===== config.mk =====
export PLATFORM = asap7
export DESIGN_NAME = mem_stage_ctrl_flat
export DESIGN_NICKNAME = d
export VERILOG_FILES = /design/src/rtl/mem_stage_ctrl_if.sv /design/src/rtl/mem_stage_ctrl.sv /design/src/flat_wrapper.sv
export SDC_FILE = /design/constraint.sdc
export NUM_CORES = 1
export LEC_CHECK = 0
export BUFFER_PORTS_ARGS = -buffer_cell BUFx2_ASAP7_75t_R
export CAP_MARGIN = 20
export CORE_MARGIN = 2.5
export CORE_UTILIZATION = 25
export CORNER = WC
export DETAILED_ROUTE_END_ITERATION = 10
export SYNTH_ARGS = -nofsm -noshare
export SYNTH_HDL_FRONTEND = slang
export SYNTH_SLANG_ARGS = --single-unit
export TNS_END_PERCENT = 1

===== constraint.sdc =====
# times in ps, capacitances in fF
create_clock -name clk -period 1452 [get_ports clk]
set_input_delay 72.6 -clock clk [delete_from_list [all_inputs] [get_ports clk]]
set_output_delay 72.6 -clock clk [all_outputs]
set_load 0.5 [all_outputs]

===== src/rtl/mem_stage_ctrl_if.sv =====
// Data-memory request/acknowledge bus between the memory-stage controller (master)
// and the data memory (slave).
interface mem_stage_ctrl_if #(
    parameter int DATA_W = 64
);
    logic              mem_req;
    logic              mem_we;
    logic [DATA_W-1:0] mem_addr;
    logic [DATA_W-1:0] mem_wdata;
    logic              mem_ack;
    logic [DATA_W-1:0] mem_rdata;
    logic              mem_err;

    modport master (
        output mem_req, mem_we, mem_addr, mem_wdata,
        input  mem_ack, mem_rdata, mem_err
    );

    modport slave (
        input  mem_req, mem_we, mem_addr, mem_wdata,
        output mem_ack, mem_rdata, mem_err
    );
endinterface


===== src/rtl/mem_stage_ctrl.sv =====
// Multi-cycle Y86-64 memory-stage controller: one access per instruction over a req/ack bus.
// Optional MEM_TIMEOUT_EN aborts an access that waits TIMEOUT cycles in REQ with status SADR.
module mem_stage_ctrl #(
    parameter int DATA_W    = 64,
    parameter int MEM_BYTES = 8192,
    parameter int TIMEOUT   = 255
) (
    input  logic              clk,
    input  logic              rst,
    input  logic              start,
    input  logic [3:0]        icode,
    input  logic [DATA_W-1:0] valE,
    input  logic [DATA_W-1:0] valA,
    input  logic [DATA_W-1:0] valP,
    input  logic              instr_valid,
    input  logic              im_error,
    mem_stage_ctrl_if.master  mem,
    output logic              stall,
    output logic              done,
    output logic [DATA_W-1:0] valM,
    output logic [1:0]        status
);
    localparam logic [1:0] SADR = 2'd0;
    localparam logic [1:0] SINS = 2'd1;
    localparam logic [1:0] SHLT = 2'd2;
    localparam logic [1:0] SAOK = 2'd3;
    localparam int         AW   = DATA_W + 1;

    typedef enum logic [1:0] {
        S_IDLE,
        S_REQ,
        S_RESP
    } state_t;

    state_t            r_state;
    state_t            w_state_next;
    logic [DATA_W-1:0] r_addr;
    logic [DATA_W-1:0] r_wdata;
    logic              r_we;
    logic              r_is_read;
    logic [DATA_W-1:0] r_valM;
    logic [1:0]        r_status;

    logic              w_is_read;
    logic              w_is_write;
    logic              w_is_mem;
    logic [DATA_W-1:0] w_addr;
    logic [DATA_W-1:0] w_wdata;
    logic [AW-1:0]     w_addr_end;
    logic              w_range_err;
    logic              w_pre_fault;
    logic [1:0]        w_pre_status;
    logic              w_timeout;
    logic              w_in_req;

    // Decode of the instruction presented by execute (only used while IDLE).
    always_comb begin
        w_is_read  = (icode == 4'h5) || (icode == 4'hB) || (icode == 4'h9);
        w_is_write = (icode == 4'h4) || (icode == 4'hA) || (icode == 4'h8);
        w_is_mem   = w_is_read || w_is_write;
        w_addr     = ((icode == 4'h9) || (icode == 4'hB)) ? valA : valE;
        w_wdata    = (icode == 4'h8) ? valP : valA;
        // One extra bit so an address near the top of the space cannot wrap into range.
        w_addr_end  = {1'b0, w_addr} + AW'(DATA_W / 8);
        w_range_err = w_is_mem && (w_addr_end > AW'(MEM_BYTES));
        w_pre_fault = im_error || !instr_valid || w_range_err;
        if (im_error || w_range_err) begin
            w_pre_status = SADR;
        end else if (!instr_valid) begin
            w_pre_status = SINS;
        end else if (icode == 4'h0) begin
            w_pre_status = SHLT;
        end else begin
            w_pre_status = SAOK;
        end
    end

`ifdef MEM_TIMEOUT_EN
    localparam int CNT_W = (TIMEOUT < 2) ? 1 : $clog2(TIMEOUT + 1);
    logic [CNT_W-1:0] r_cnt;

    always_ff @(posedge clk) begin
        if (rst) begin
            r_cnt <= '0;
        end else if (r_state == S_REQ) begin
            r_cnt <= r_cnt + 1'b1;
        end else begin
            r_cnt <= '0;
        end
    end

    assign w_timeout = (r_state == S_REQ) && (r_cnt == CNT_W'(TIMEOUT - 1));
`else
    assign w_timeout = 1'b0;
`endif

    always_ff @(posedge clk) begin
        if (rst) begin
            r_state <= S_IDLE;
        end else begin
            r_state <= w_state_next;
        end
    end

    always_comb begin
        w_state_next   = r_state;
        w_in_req       = (r_state == S_REQ);
        stall          = (r_state != S_IDLE);
        done           = (r_state == S_RESP);
        mem.mem_req    = w_in_req;
        mem.mem_we     = w_in_req && r_we;
        mem.mem_addr   = w_in_req ? r_addr : '0;
        mem.mem_wdata  = (w_in_req && r_we) ? r_wdata : '0;
        case (r_state)
            S_IDLE: begin
                if (start) begin
                    w_state_next = (w_pre_fault || !w_is_mem) ? S_RESP : S_REQ;
                end
            end
            S_REQ: begin
                if (mem.mem_ack || w_timeout) begin
                    w_state_next = S_RESP;
                end
            end
            S_RESP:  w_state_next = S_IDLE;
            default: w_state_next = S_IDLE;
        endcase
    end

    // valM/status only change on the edge entering RESP, so they hold between done pulses.
    always_ff @(posedge clk) begin
        if (rst) begin
            r_addr    <= '0;
            r_wdata   <= '0;
            r_we      <= 1'b0;
            r_is_read <= 1'b0;
            r_valM    <= '0;
            r_status  <= SAOK;
        end else begin
            case (r_state)
                S_IDLE: begin
                    if (start) begin
                        r_addr    <= w_addr;
                        r_wdata   <= w_wdata;
                        r_we      <= w_is_write;
                        r_is_read <= w_is_read;
                        if (w_pre_fault || !w_is_mem) begin
                            r_status <= w_pre_status;
                            r_valM   <= '0;
                        end
                    end
                end
                S_REQ: begin
                    if (mem.mem_ack) begin
                        r_status <= mem.mem_err ? SADR : SAOK;
                        r_valM   <= (r_is_read && !mem.mem_err) ? mem.mem_rdata : '0;
                    end else if (w_timeout) begin
                        r_status <= SADR;
                        r_valM   <= '0;
                    end
                end
                default: begin
                end
            endcase
        end
    end

    assign valM   = r_valM;
    assign status = r_status;
endmodule


===== src/flat_wrapper.sv =====
// flat-port wrapper written by rule: the top's interface ports become plain ports
module mem_stage_ctrl_flat 
#(
    parameter int DATA_W    = 64,
    parameter int MEM_BYTES = 8192,
    parameter int TIMEOUT   = 255
)
  (clk, rst, start, icode, valE, valA, valP, instr_valid, im_error, stall, done, valM, status, mem_mem_req, mem_mem_we, mem_mem_addr, mem_mem_wdata, mem_mem_ack, mem_mem_rdata, mem_mem_err);
  mem_stage_ctrl_if #(.DATA_W(DATA_W)) mem_i ();
  input  logic clk;
  input  logic rst;
  input  logic start;
  input  logic [3:0] icode;
  input  logic [DATA_W-1:0] valE;
  input  logic [DATA_W-1:0] valA;
  input  logic [DATA_W-1:0] valP;
  input  logic instr_valid;
  input  logic im_error;
  output logic stall;
  output logic done;
  output logic [DATA_W-1:0] valM;
  output logic [1:0] status;
  output wire logic [$bits(mem_i.mem_req)-1:0] mem_mem_req;
  output wire logic [$bits(mem_i.mem_we)-1:0] mem_mem_we;
  output wire logic [$bits(mem_i.mem_addr)-1:0] mem_mem_addr;
  output wire logic [$bits(mem_i.mem_wdata)-1:0] mem_mem_wdata;
  input wire logic [$bits(mem_i.mem_ack)-1:0] mem_mem_ack;
  input wire logic [$bits(mem_i.mem_rdata)-1:0] mem_mem_rdata;
  input wire logic [$bits(mem_i.mem_err)-1:0] mem_mem_err;
  assign mem_mem_req = mem_i.mem_req;
  assign mem_mem_we = mem_i.mem_we;
  assign mem_mem_addr = mem_i.mem_addr;
  assign mem_mem_wdata = mem_i.mem_wdata;
  assign mem_i.mem_ack = mem_mem_ack;
  assign mem_i.mem_rdata = mem_mem_rdata;
  assign mem_i.mem_err = mem_mem_err;
  mem_stage_ctrl #(.DATA_W(DATA_W), .MEM_BYTES(MEM_BYTES), .TIMEOUT(TIMEOUT)) u_core (.clk(clk), .rst(rst), .start(start), .icode(icode), .valE(valE), .valA(valA), .valP(valP), .instr_valid(instr_valid), .im_error(im_error), .mem(mem_i), .stall(stall), .done(done), .valM(valM), .status(status));
endmodule

# Word-level counts from Yosys, hierarchy flattened
# Index checks and enable logic that the tools add are counted.
# Widths: inputs -> output; s select.
[word_totals]
register_bits = 198
out_inout_bits = 198
wordCells = 64
[classes]
addsub = 1
order_cmp = 1
eq_ne = 11
muxes = 21
n_reduce_logical = 23
[ops]
columns = ["op", "count"]
rows = [
  ["$mux 64", 8],
  ["$pmux 64 s2", 1],
  ["$add 64x4->65 const B", 1],
  ["$gt 65x14->1 const B", 1],
  ["$mux 2", 9],
  ["$eq 4x4->1 const B", 4],
  ["$logic_or 1x1->1", 10],
  ["$eq 4x3->1 const B", 2],
  ["$pmux 2 s2", 2],
  ["$logic_not 4->1", 1],
  ["$ne 2x1->1 const B", 2],
  ["$reduce_and 2->1", 2],
  ["$reduce_and 4->1", 1],
  ["$reduce_bool 2->1", 2],
  ["$logic_and 1x1->1", 3],
  ["$logic_not 1->1", 3],
  ["$eq 2x1->1 const B", 1],
  ["$eq 2x2->1 const B", 1],
  ["$logic_not 2->1", 1],
  ["$ne 2x2->1 const B", 1],
  ["$mux 1", 1],
]

# Logic depth before layout (Yosys ltp)
# Gate-level depths: netlist (run 1).
[logic_depth]
depth_word = 11
depth_mapped = 16

# Worst setup path after synthesis (run 1)
# No wires, ideal clock.
[synth_path]
path_type = "input to register"
start = "input icode[0]"
end = "register u_core.r_valM[56] (netlist: u_core.valM[56])"
setup_ps = 28.1
arrival_time_ps = 752.4
required_time_ps = 1423.9
path_slack_ps = 671.6
path_stages = 15
n_path_buf = 4
cell_sequence = "INVx1 BUFx3 BUFx4f OA31x2 OA222x2 AND3x1 AND4x1 OR2x2 AND5x1 AND4x1 AND4x2 BUFx6f BUFx3 OA211x2 AO21x2"
[synth_via]
elab_chain_len = 10
[synth_lines]
columns = ["item", "line_no", "rtl"]
rows = [
  ["start: declaration", "flat_wrapper.sv:13", "input logic [3:0] icode;"],
  ["$eq 4x4->1", "mem_stage_ctrl.sv:58, mem_stage_ctrl.sv:61", ""],
  ["$logic_or 1x1->1", "mem_stage_ctrl.sv:61", "w_addr = ((icode == 4'h9) || (icode == 4'hB)) ? valA : valE;"],
  ["$mux 64", "mem_stage_ctrl.sv:61", ""],
  ["$add 64x4->65", "mem_stage_ctrl.sv:64", "w_addr_end = {1'b0, w_addr} + AW'(DATA_W / 8);"],
  ["$gt 65x14->1", "mem_stage_ctrl.sv:65", "w_range_err = w_is_mem && (w_addr_end > AW'(MEM_BYTES));"],
  ["$logic_and 1x1->1", "mem_stage_ctrl.sv:65", ""],
  ["$logic_or 1x1->1", "mem_stage_ctrl.sv:66", "w_pre_fault = im_error || !instr_valid || w_range_err;"],
  ["$logic_or 1x1->1 *", "mem_stage_ctrl.sv:147", "if (w_pre_fault || !w_is_mem) begin"],
  ["$ne 2x1->1 (no line) *", "n/a", ""],
  ["$reduce_and 4->1 (no line) *", "n/a", ""],
  ["end signal: assignment", "mem_stage_ctrl.sv:156", "r_valM <= (r_is_read && !mem.mem_err) ? mem.mem_rdata : '0;"],
  ["end: declaration", "mem_stage_ctrl.sv:41", "logic [DATA_W-1:0] r_valM;"],
]
# Every way passes the cells marked *; elsewhere a longest branch is shown, timed or not.
# A chain may end at the register's enable or synchronous reset.

# Worst setup path after layout (run 1)
[layout_path]
start = "input icode[0]"
end = "register u_core.r_valM[11] (netlist: u_core.valM[11])"
# The elaborated chain is that of the path after synthesis.

==> run_results.csv, run 1 <==
group,metric,value,unit
run_status,run_status,"finished clean",
clocking,cts_sinks,198,
worst_setup_path,crit_path_top_delay_cell,"BUFx3",
detailed_routing,wl_m4,1480,um
die,io_pins,465,
synth,synthAdderAreaFrac,0,
worst_setup_path,critPathMaxStageDelay,109,ps
sta,clock_skew,13.5,ps
layout,final_common_cell,"BUFx2",
layout,drive_gt1_frac,0.474,
synth,synth_xor_area_frac,0.0209,
die,initial_core_util,0.254,
sta,slew_violations,0,
synth,syn-num-nets,2080,
die,die_w,34.3,um
global_route,grt_max_degree,81,
run,cap_violations,0,
sta,hold_viol,0,
worst_hold_path,min_path_type,"in2reg",
sta,period_share,0.743,
sta,setup_violations,0,
synth,mappedNetlistArea,215,um^2
global_route,grtUsageTotal,0.0825,
synth,synth-warning-count,1,
clocking,clk_latency,122,ps
worst_setup_path,crit_fanout,55,
clocking,clk_pin_slew,26,ps
synth,synth_comb_area_leader,"compound AO/OA/AOI/OAI gates",
synth,synth-compound-area-share,0.299,
worst_setup_path,cp.required,1559,ps
detailed_routing,drt_iter0_markers,455,
synth,netlist_instances,1813,
power_and_ir_drop,p_leak,3210,nW
die,die_area,0.00118,mm^2
detailed_routing,ant_nets,0,
sta,setup_tns,0,ps
sta,worst_slew_pin_slew,292,ps
sta,timing.hold.ws,8.04,ps
power_and_ir_drop,seqPwrFrac,0.408,
layout,area_delta_synth_final,18.9,%
placed_design,dp_hpwl,6800,um
detailed_routing,drc_errors,0,
sta,finalCriticalPeriod,1079,ps
worst_setup_path,worstSetupEndpointType,"register",
power_and_ir_drop,p_int,0.237,mW
synth,ys_ff_latch,198,
worst_setup_path,path_class,"in2reg",
detailed_routing,vias,19430,
power_and_ir_drop,p_switching,0.108,mW
clocking,cts_made_buffers,17,
sta,fmax,0.927,GHz
die,coreArea,846,um^2
clocking,clock_path_buffers,2,
sta,layout_setup_ws,373,ps
layout,antenna_cells,0,
detailed_routing,viasPerCell,7.99,
layout,nets,2418,
global_route,grt_pass1_wl,11700,um
clocking,htree_levels,4,
detailed_routing,wl,8490,um
power_and_ir_drop,peakVddDrop,0.000831,V
placed_design,gp_congestion,0.624,
power_and_ir_drop,combPwrFrac,0.198,
power_and_ir_drop,p_sw_frac,0.310,
global_route,overflow,0,
placed_design,port-buffer-count,464,
sta,max_slew_margin,0.0881,
detailed_routing,m2_length,3040,um
clocking,cts_tree,"built",
worst_setup_path,worstSetupStartpointType,"input port",
synth,synth-simple-area-share,0.298,
power_and_ir_drop,p_per_area,1360,mW/mm^2
detailed_routing,wl_m3,3440,um
detailed_routing,drt-pass1-iter-count,4,
synth,avgSynthCellArea,0.118,um^2
clocking,root_buffer,"BUFx8",
worst_setup_path,crit_chain,"BUFx3 -> INVx2 -> BUFx2 -> OR5x1 -> AO222x2 -> OR5x1 -> OR4x1 -> AOI21x1 -> AND5x1 -> AND4x1 -> AND4x2 -> NOR2x1 -> BUFx3 -> AO21x1",
detailed_routing,wl_per_cell,3.49,um
die,die_h,34.3,um
layout,layout_common_cells,"BUFx2 (526), DFFHQNx1 (198), OA211x2 (196)",
global_route,grt_pass1_vias,16783,
worst_setup_path,arrival,1186,ps
synth,ys_seq_area_frac,0.269,
layout,utilization,0.302,
synth,yosysUniqueCellTypes,39,
placed_design,dp_slack,274,ps
sta,grt_setup_unrepaired,"false",
power_and_ir_drop,pwr-share-clk,0.394,
die,placementRows,107,
[layer usage]
| layer | part of all wire | global-route usage |
|---|---|---|
| M4 | 0.17 | 0.0610 |
| M2 | 0.36 | 0.175 |
| M7 | 0 | 0 |
| M6 | 0.00012 | 0 |
| M5 | 0.061 | 0.0342 |
| M3 | 0.41 | 0.139 |
[kinds of logic (layout without fill, tap and decap cells)]
| group | count (synthesis) | in the layout |
|---|---|---|
| buffers and inverters | 391 | 742 |
| XOR/XNOR | 28 | 28 |
| AND/OR/NAND/NOR | 690 | 690 |
| AO/OA/AOI/OAI | 506 | 506 |
| flip-flops | 198 | 198 |
[worst max-delay path: cells and delay by family]
kind / cells / cell delay (ps)
simple gates: 7 / 500
buf+inv: 4 / 401
compound gates: 3 / 154
[through the flow]
stage | power [mW] | area, um^2 | instances
2_1_floorplan | 0.196 | 215 | 1813
3_3_place_gp | 0.212 | 242 | 2349
3_5_place_dp | 0.212 | 242 | 2349
4_1_cts | 0.348 | 253 | 2395
5_1_grt | 0.357 | 255 | 2432
6_report | 0.348 | 255 | 2432
[layout make-up]
cell class | instances | area (um^2)
multi-input cells | 1224 | 133
flip-flops and latches | 198 | 57.7
inverters | 169 | 7.49
repair buffers | 541 | 39.9
clock buffers | 17 | 5.31
fillers | 3862 | 590
well taps | 268 | 7.81
clock inverters | 15 | 4.53
[timing repair]
| action | 4_1_cts | 5_1_grt |
|---|---|---|
| hold buffers | 14 | 37 |
| setup buffers | 0 | 0 |
| endpoints found under the hold margin | 14 | 37 |
| resized for setup | 0 | 0 |
[cells in the mapped netlist (all sizes together)]
library cell / n / area, um^2
AND2: 139 / 12.2
AND3: 61 / 5.34
AND4: 80 / 8.18
AND5: 44 / 5.13
AO21: 137 / 12.1
AO22: 5 / 0.656
AO222: 1 / 0.175
AO31: 16 / 3.73
AO32: 1 / 0.117
AOI21: 22 / 2.57
AOI211: 67 / 11.7
AOI22: 10 / 1.46
BUF: 222 / 17.0
DFFHQN: 198 / 57.7
INV: 169 / 7.44
NAND2: 175 / 15.3
NAND3: 8 / 1.28
NOR2: 134 / 11.7
OA21: 8 / 0.816
OA211: 196 / 22.9
OA22: 12 / 1.75
OA222: 4 / 0.700
OA31: 22 / 4.81
OA33: 1 / 0.146
OAI21: 2 / 0.233
OAI22: 2 / 0.292
OR2: 12 / 1.05
OR3: 8 / 0.700
OR4: 16 / 1.63
OR5: 13 / 1.52
XNOR2: 23 / 3.69
XOR2: 5 / 0.802
[sequential cells by signal, summed over array words and instances (netlist names)]
signal,flops
u_core.r_addr,64
u_core.r_wdata,64
u_core.valM,64
u_core.r_state,2
u_core.status,2
u_core.r_is_read,1
u_core.r_we,1
[final timing paths]
check | start | cells past startpoint | end | slack (ps)
min | valP[49] | 4 | u_core.r_wdata[49] | 8
max reg2reg | u_core.r_state[0] | 5 | u_core.r_addr[9] | 738
min reg2reg | u_core.r_wdata[27] | 1 | u_core.r_wdata[27] | 88
max | icode[0] | 14 | u_core.valM[11] | 373
[power by group through the flow]
| stage | Clock (mW) | Combinational [mW] | Sequential (mW) |
|---|---|---|---|
| after floorplan | 0 | 0.0507 | 0.145 |
| after global placement | 0 | 0.0658 | 0.146 |
| after detailed placement | 0 | 0.0663 | 0.146 |
| after CTS | 0.139 | 0.0671 | 0.142 |
| after global routing | 0.143 | 0.0720 | 0.142 |
| final | 0.137 | 0.0691 | 0.142 |
Note: power is estimated with default switching activity, not from simulation.
==> inputs of run 2 (changes only) <==
==> constraint.sdc (replaced) <==
# times in ps, capacitances in fF
create_clock -name clk -period 1105 [get_ports clk]
set_input_delay 55.25 -clock clk [delete_from_list [all_inputs] [get_ports clk]]
set_output_delay 55.25 -clock clk [all_outputs]
set_load 0.5 [all_outputs]
==> run_results.csv, run 2 (synthesized netlist as in run 1, its figures left out) <==
group,metric,value,unit
sta,worst_slew_pin_slew,295,ps
sta,timing.hold.ws,8.91,ps
clocking,clock_path_buffers,2,
layout,stdcell_count,2535,
clocking,cts_tree,"built",
worst_setup_path,cp_top_family,"simple AND/OR/NAND/NOR gates",
run,cap_violations,0,
die,placementRows,107,
detailed_routing,vias,19864,
sta,fmax,1.09,GHz
global_route,grt_pass1_vias,17555,
sta,max_slew_margin,0.0784,
die,coreArea,846,um^2
clocking,root_buffer,"BUFx8",
detailed_routing,drt-pass1-iter-count,4,
sta,setup_tns,0,ps
worst_setup_path,worstSetupStartpointType,"input port",
global_route,grt_max_degree,100,
sta,hold_viol,0,
die,die_area,0.00118,mm^2
worst_hold_path,holdPathStages,4,
sta,clock_skew,14.6,ps
detailed_routing,drt_iter0_markers,679,
global_route,grt_pass1_wl,11900,um
placed_design,dp_hpwl,6830,um
worst_setup_path,crit_path_frequent_cell,"AND5x1",
detailed_routing,wl_per_cell,3.38,um
layout,utilization,0.310,
placed_design,port-buffer-count,464,
sta,slew_violations,0,
global_route,grtUsageTotal,0.0840,
die,io_pins,465,
clocking,htree_levels,4,
worst_hold_path,hp-start,"valA[22]",
worst_setup_path,crit_chain,"BUFx3 -> BUFx5 -> AND5x1 -> OA222x2 -> AND5x1 -> AND5x1 -> XNOR2x2 -> AND4x1 -> AND4x1 -> AND4x2 -> BUFx3 -> OA211x2 -> AO21x1",
placed_design,dp_cells,2353,
worst_setup_path,cp.required,1199,ps
layout,area_delta_synth_final,22.1,%
worst_setup_path,crit_fanout,68,
placed_design,gp_congestion,0.624,
clocking,cts_made_buffers,17,
worst_hold_path,min_path_type,"in2reg",
sta,grt_setup_unrepaired,"false",
worst_setup_path,arrival,1009,ps
layout,final_common_cell,"BUFx2",
worst_setup_path,critPathMaxStageDelay,113,ps
clocking,clk_pin_slew,25,ps
layout,antenna_cells,0,
layout,drive_gt1_frac,0.498,
detailed_routing,wl,8570,um
worst_setup_path,reg2reg_to,"u_core.valM[12]",
global_route,overflow,0,
worst_setup_path,path_buf_inv,3,
placed_design,dp_slack,88.7,ps
die,die_h,34.3,um
die,die_w,34.3,um
worst_setup_path,worstSetupEndpointType,"register",
layout,fillers,3902,
clocking,cts_sinks,198,
sta,finalCriticalPeriod,915,ps
power_and_ir_drop,p_per_area,1750,mW/mm^2
sta,setup_violations,0,
power_and_ir_drop,p_leak,3320,nW
worst_hold_path,hold_end,"u_core.r_wdata[22]",
detailed_routing,viasPerCell,7.84,
worst_setup_path,crit_path_top_delay_cell,"BUFx3",
layout,layout_common_cells,"BUFx2 (622), DFFHQNx1 (198), OA211x2 (196)",
sta,period_share,0.828,
die,initial_core_util,0.254,
power_and_ir_drop,peakVddDrop,0.00122,V
detailed_routing,ant_nets,0,
detailed_routing,drc_errors,0,
clocking,cts-resized-gates,0,
worst_setup_path,ff2ff_setup_slack,349,ps
run_status,run_status,"finished clean",
clocking,clk_latency,124,ps
worst_setup_path,path_class,"in2reg",
clocking,cts_setup_buffers,0,
layout,nets,2521,
sta,layout_setup_ws,190,ps
worst_setup_path,reg2reg_from,"u_core.r_state[1]",
worst_setup_path,reg2reg_depth,7,
## run 2: worst register-to-register path, stage delays in order (launching register included)
cell and delay [ps]:
DFFHQNx1 135, AND3x1 63, BUFx5 77, AOI21x1 129, BUFx5 106, NOR2x1 32, BUFx2 115, AO21x1 77
## run 2: metal layers
metal	wire (um)	vias up	share of wire	GRT usage
M3	3590	1708	0.42	0.147
M2	3060	10617	0.36	0.178
M7	1	-	0.00012	0
M1	-	7237	-	-
M5	483	4	0.056	0.0324
M6	0	4	0	0
M4	1440	294	0.17	0.0585
## run 2: final cells by class
class	instances	area (um^2)	area share
Multi-Input combinational cell	1224	133	0.506
Timing Repair Buffer	644	47.7	0.182
Clock buffer	19	5.95	0.0227
Inverter	169	7.49	0.0286
Clock inverter	13	2.87	0.0110
Sequential cell	198	57.7	0.220
Tap cell	268	7.81	0.0298
## run 2: worst max path at each step
stage             start              end  slack (ps)  depth (start not counted)
2_1_floorplan  icode[0]  u_core.valM[56]         342                         15
3_3_place_gp   icode[3]  u_core.valM[11]          97                         14
3_5_place_dp   icode[3]  u_core.valM[12]          89                         14
4_1_cts        icode[3]  u_core.valM[14]         221                         14
5_1_grt        icode[3]   u_core.valM[7]         179                         14
6_report       icode[0]  u_core.valM[12]         190                         13
## run 2: power by group
group          leakage [nW]  internal [mW]  switching, mW
Combinational          2630         0.0442         0.0491
Sequential              538          0.179        0.00738
Clock                   157         0.0985         0.0791
## run 2: timing repair
action                                  4_1_cts  5_1_grt
hold endpoints to repair                    129        5
endpoints found under the setup margin        0        0
hold buffers                                145        5
## run 2: metrics by stage
stage | cell area (um^2) | power (mW)
floorplan | 215 | 0.257
global placement | 242 | 0.278
detailed placement | 242 | 0.279
CTS | 262 | 0.462
global route | 262 | 0.473
finish | 262 | 0.460
==> inputs of run 3 (changes only) <==
==> constraint.sdc (replaced) <==
# times in ps, capacitances in fF
create_clock -name clk -period 795 [get_ports clk]
set_input_delay 39.75 -clock clk [delete_from_list [all_inputs] [get_ports clk]]
set_output_delay 39.75 -clock clk [all_outputs]
set_load 0.5 [all_outputs]
==> run_results.csv, run 3 (synthesized netlist as in run 1, its figures left out) <==
group,metric,value,unit
clocking,clk_pin_slew,23,ps
clocking,htree_levels,4,
layout,antenna_cells,0,
sta,fmax,1.42,GHz
placed_design,dp_slack,-20.3,ps
run_status,run_status,"finished clean",
die,coreArea,846,um^2
global_route,overflow,0,
placed_design,port-buffer-count,464,
sta,slew_violations,0,
clocking,cts-resized-gates,0,
detailed_routing,wl_per_cell,3.12,um
layout,final_common_cell,"BUFx2",
sta,period_share,0.885,
detailed_routing,drc_errors,0,
die,die_h,34.3,um
power_and_ir_drop,p_leak,3700,nW
layout,nets,2805,
sta,grt_setup_unrepaired,"false",
sta,finalCriticalPeriod,704,ps
global_route,grt_pass1_vias,18735,
detailed_routing,m2_length,3200,um
clocking,cts_sinks,198,
worst_setup_path,cp.required,887,ps
layout,layout_common_cells,"BUFx2 (885), DFFHQNx1 (198), OA211x2 (196)",
global_route,grt_pass1_wl,12300,um
clocking,clk_latency,125,ps
worst_setup_path,worstSetupStartpointType,"input port",
detailed_routing,wl_m3,3740,um
clocking,cts_setup_buffers,0,
detailed_routing,viasPerCell,7.41,
detailed_routing,ant_nets,0,
sta,timing.hold.ws,8.57,ps
sta,hold_viol,0,
detailed_routing,drt-pass1-iter-count,4,
power_and_ir_drop,p_per_area,2290,mW/mm^2
run,cap_violations,0,
worst_hold_path,min_path_type,"in2reg",
die,die_area,0.00118,mm^2
die,placementRows,107,
worst_setup_path,path_class,"in2reg",
power_and_ir_drop,total_power,0.651,mW
die,die_w,34.3,um
detailed_routing,drt_iter0_markers,469,
detailed_routing,wl,8790,um
global_route,grtUsageTotal,0.0864,
worst_setup_path,crit_fanout,49,
die,initial_core_util,0.254,
detailed_routing,wl_m4,1340,um
detailed_routing,vias,20897,
clocking,cts_made_buffers,17,
sta,setup_violations,0,
placed_design,gp_congestion,0.623,
worst_setup_path,worstSetupEndpointType,"register",
placed_design,dp_hpwl,7070,um
die,io_pins,465,
power_and_ir_drop,peakVddDrop,0.00170,V
worst_setup_path,arrival,796,ps
clocking,cts_tree,"built",
sta,layout_setup_ws,91.1,ps
layout,drive_gt1_frac,0.554,
sta,clock_skew,15.8,ps
sta,max_slew_margin,0.0506,
clocking,root_buffer,"BUFx8",
layout,finalInstanceArea,284,um^2
layout,area_delta_synth_final,32.3,%
sta,worst_slew_pin_slew,304,ps
global_route,grt_max_degree,81,
layout,utilization,0.336,
placed_design,placed_area,254,um^2
clocking,clock_path_buffers,2,
[run 3: cell types whose count changed in the layout (fill, tap and decap cells not counted), moves of 2 or more]
| cell | previous run | this run |
|---|---|---|
| BUFx6f | 4 | 18 |
| BUFx2 | 622 | 885 |
| INVx6 | 1 | 3 |
| INVx5 | 3 | 1 |
| BUFx3 | 10 | 18 |
[run 3: where the power goes]
group	internal, mW	total [mW]	switching [mW]
registers	0.248	0.259	0.0105
logic	0.0749	0.150	0.0721
clock network	0.127	0.242	0.115
[run 3: area by class of cell]
| class | instances | area [um^2] |
|---|---|---|
| repair buffers | 928 | 69.5 |
| flip-flops and latches | 198 | 57.7 |
| clock inverters | 14 | 3.59 |
| well taps | 268 | 7.81 |
| inverters | 169 | 7.49 |
| clock buffers | 18 | 5.42 |
| multi-input cells | 1224 | 133 |
| fillers | 3893 | 561 |
[run 3: worst paths after layout]
path	from	cells past startpoint	slack (ps)	endpoint
setup / recovery	icode[0]	13	91	u_core.valM[27]
hold / removal	mem_mem_rdata[57]	4	9	u_core.valM[57]
setup reg to reg	u_core.r_state[0]	5	214	u_core.r_wdata[62]
hold reg to reg	u_core.r_wdata[53]	1	89	u_core.r_wdata[53]
[run 3: critical path, cell delays in order]
cell	delay (ps)
BUFx3	24
BUFx6f	55
AND5x1	82
OA222x2	58
AND5x1	87
AND5x1	75
XNOR2x2	38
AND4x1	41
AND4x1	56
AND4x2	75
BUFx6f	51
OA211x2	53
AO21x1	26
[run 3: per-stage QoR]
| stage | cells | TNS, ps |
|---|---|---|
| after floorplan | 1813 | 0 |
| after global placement | 2493 | -340 |
| after detailed placement | 2493 | -868 |
| after CTS | 2818 | 0 |
| after global routing | 2819 | 0 |
| final | 2819 | 0 |
[run 3: timing repair]
action | CTS | global route
hold buffers | 293 | 1
endpoints found under the hold margin | 142 | 1
endpoints found under the setup margin | 0 | 0
[run 3: metal layers]
| metal | track usage | vias to the layer above | part of all wire |
|---|---|---|---|
| M7 | 0 | - | 0.0016 |
| M4 | 0.0536 | 267 | 0.15 |
| M6 | 0 | 6 | 0.00023 |
| M2 | 0.185 | 11133 | 0.36 |
| M3 | 0.154 | 1680 | 0.43 |
| M5 | 0.0334 | 6 | 0.056 |
| M1 | - | 7805 | - |
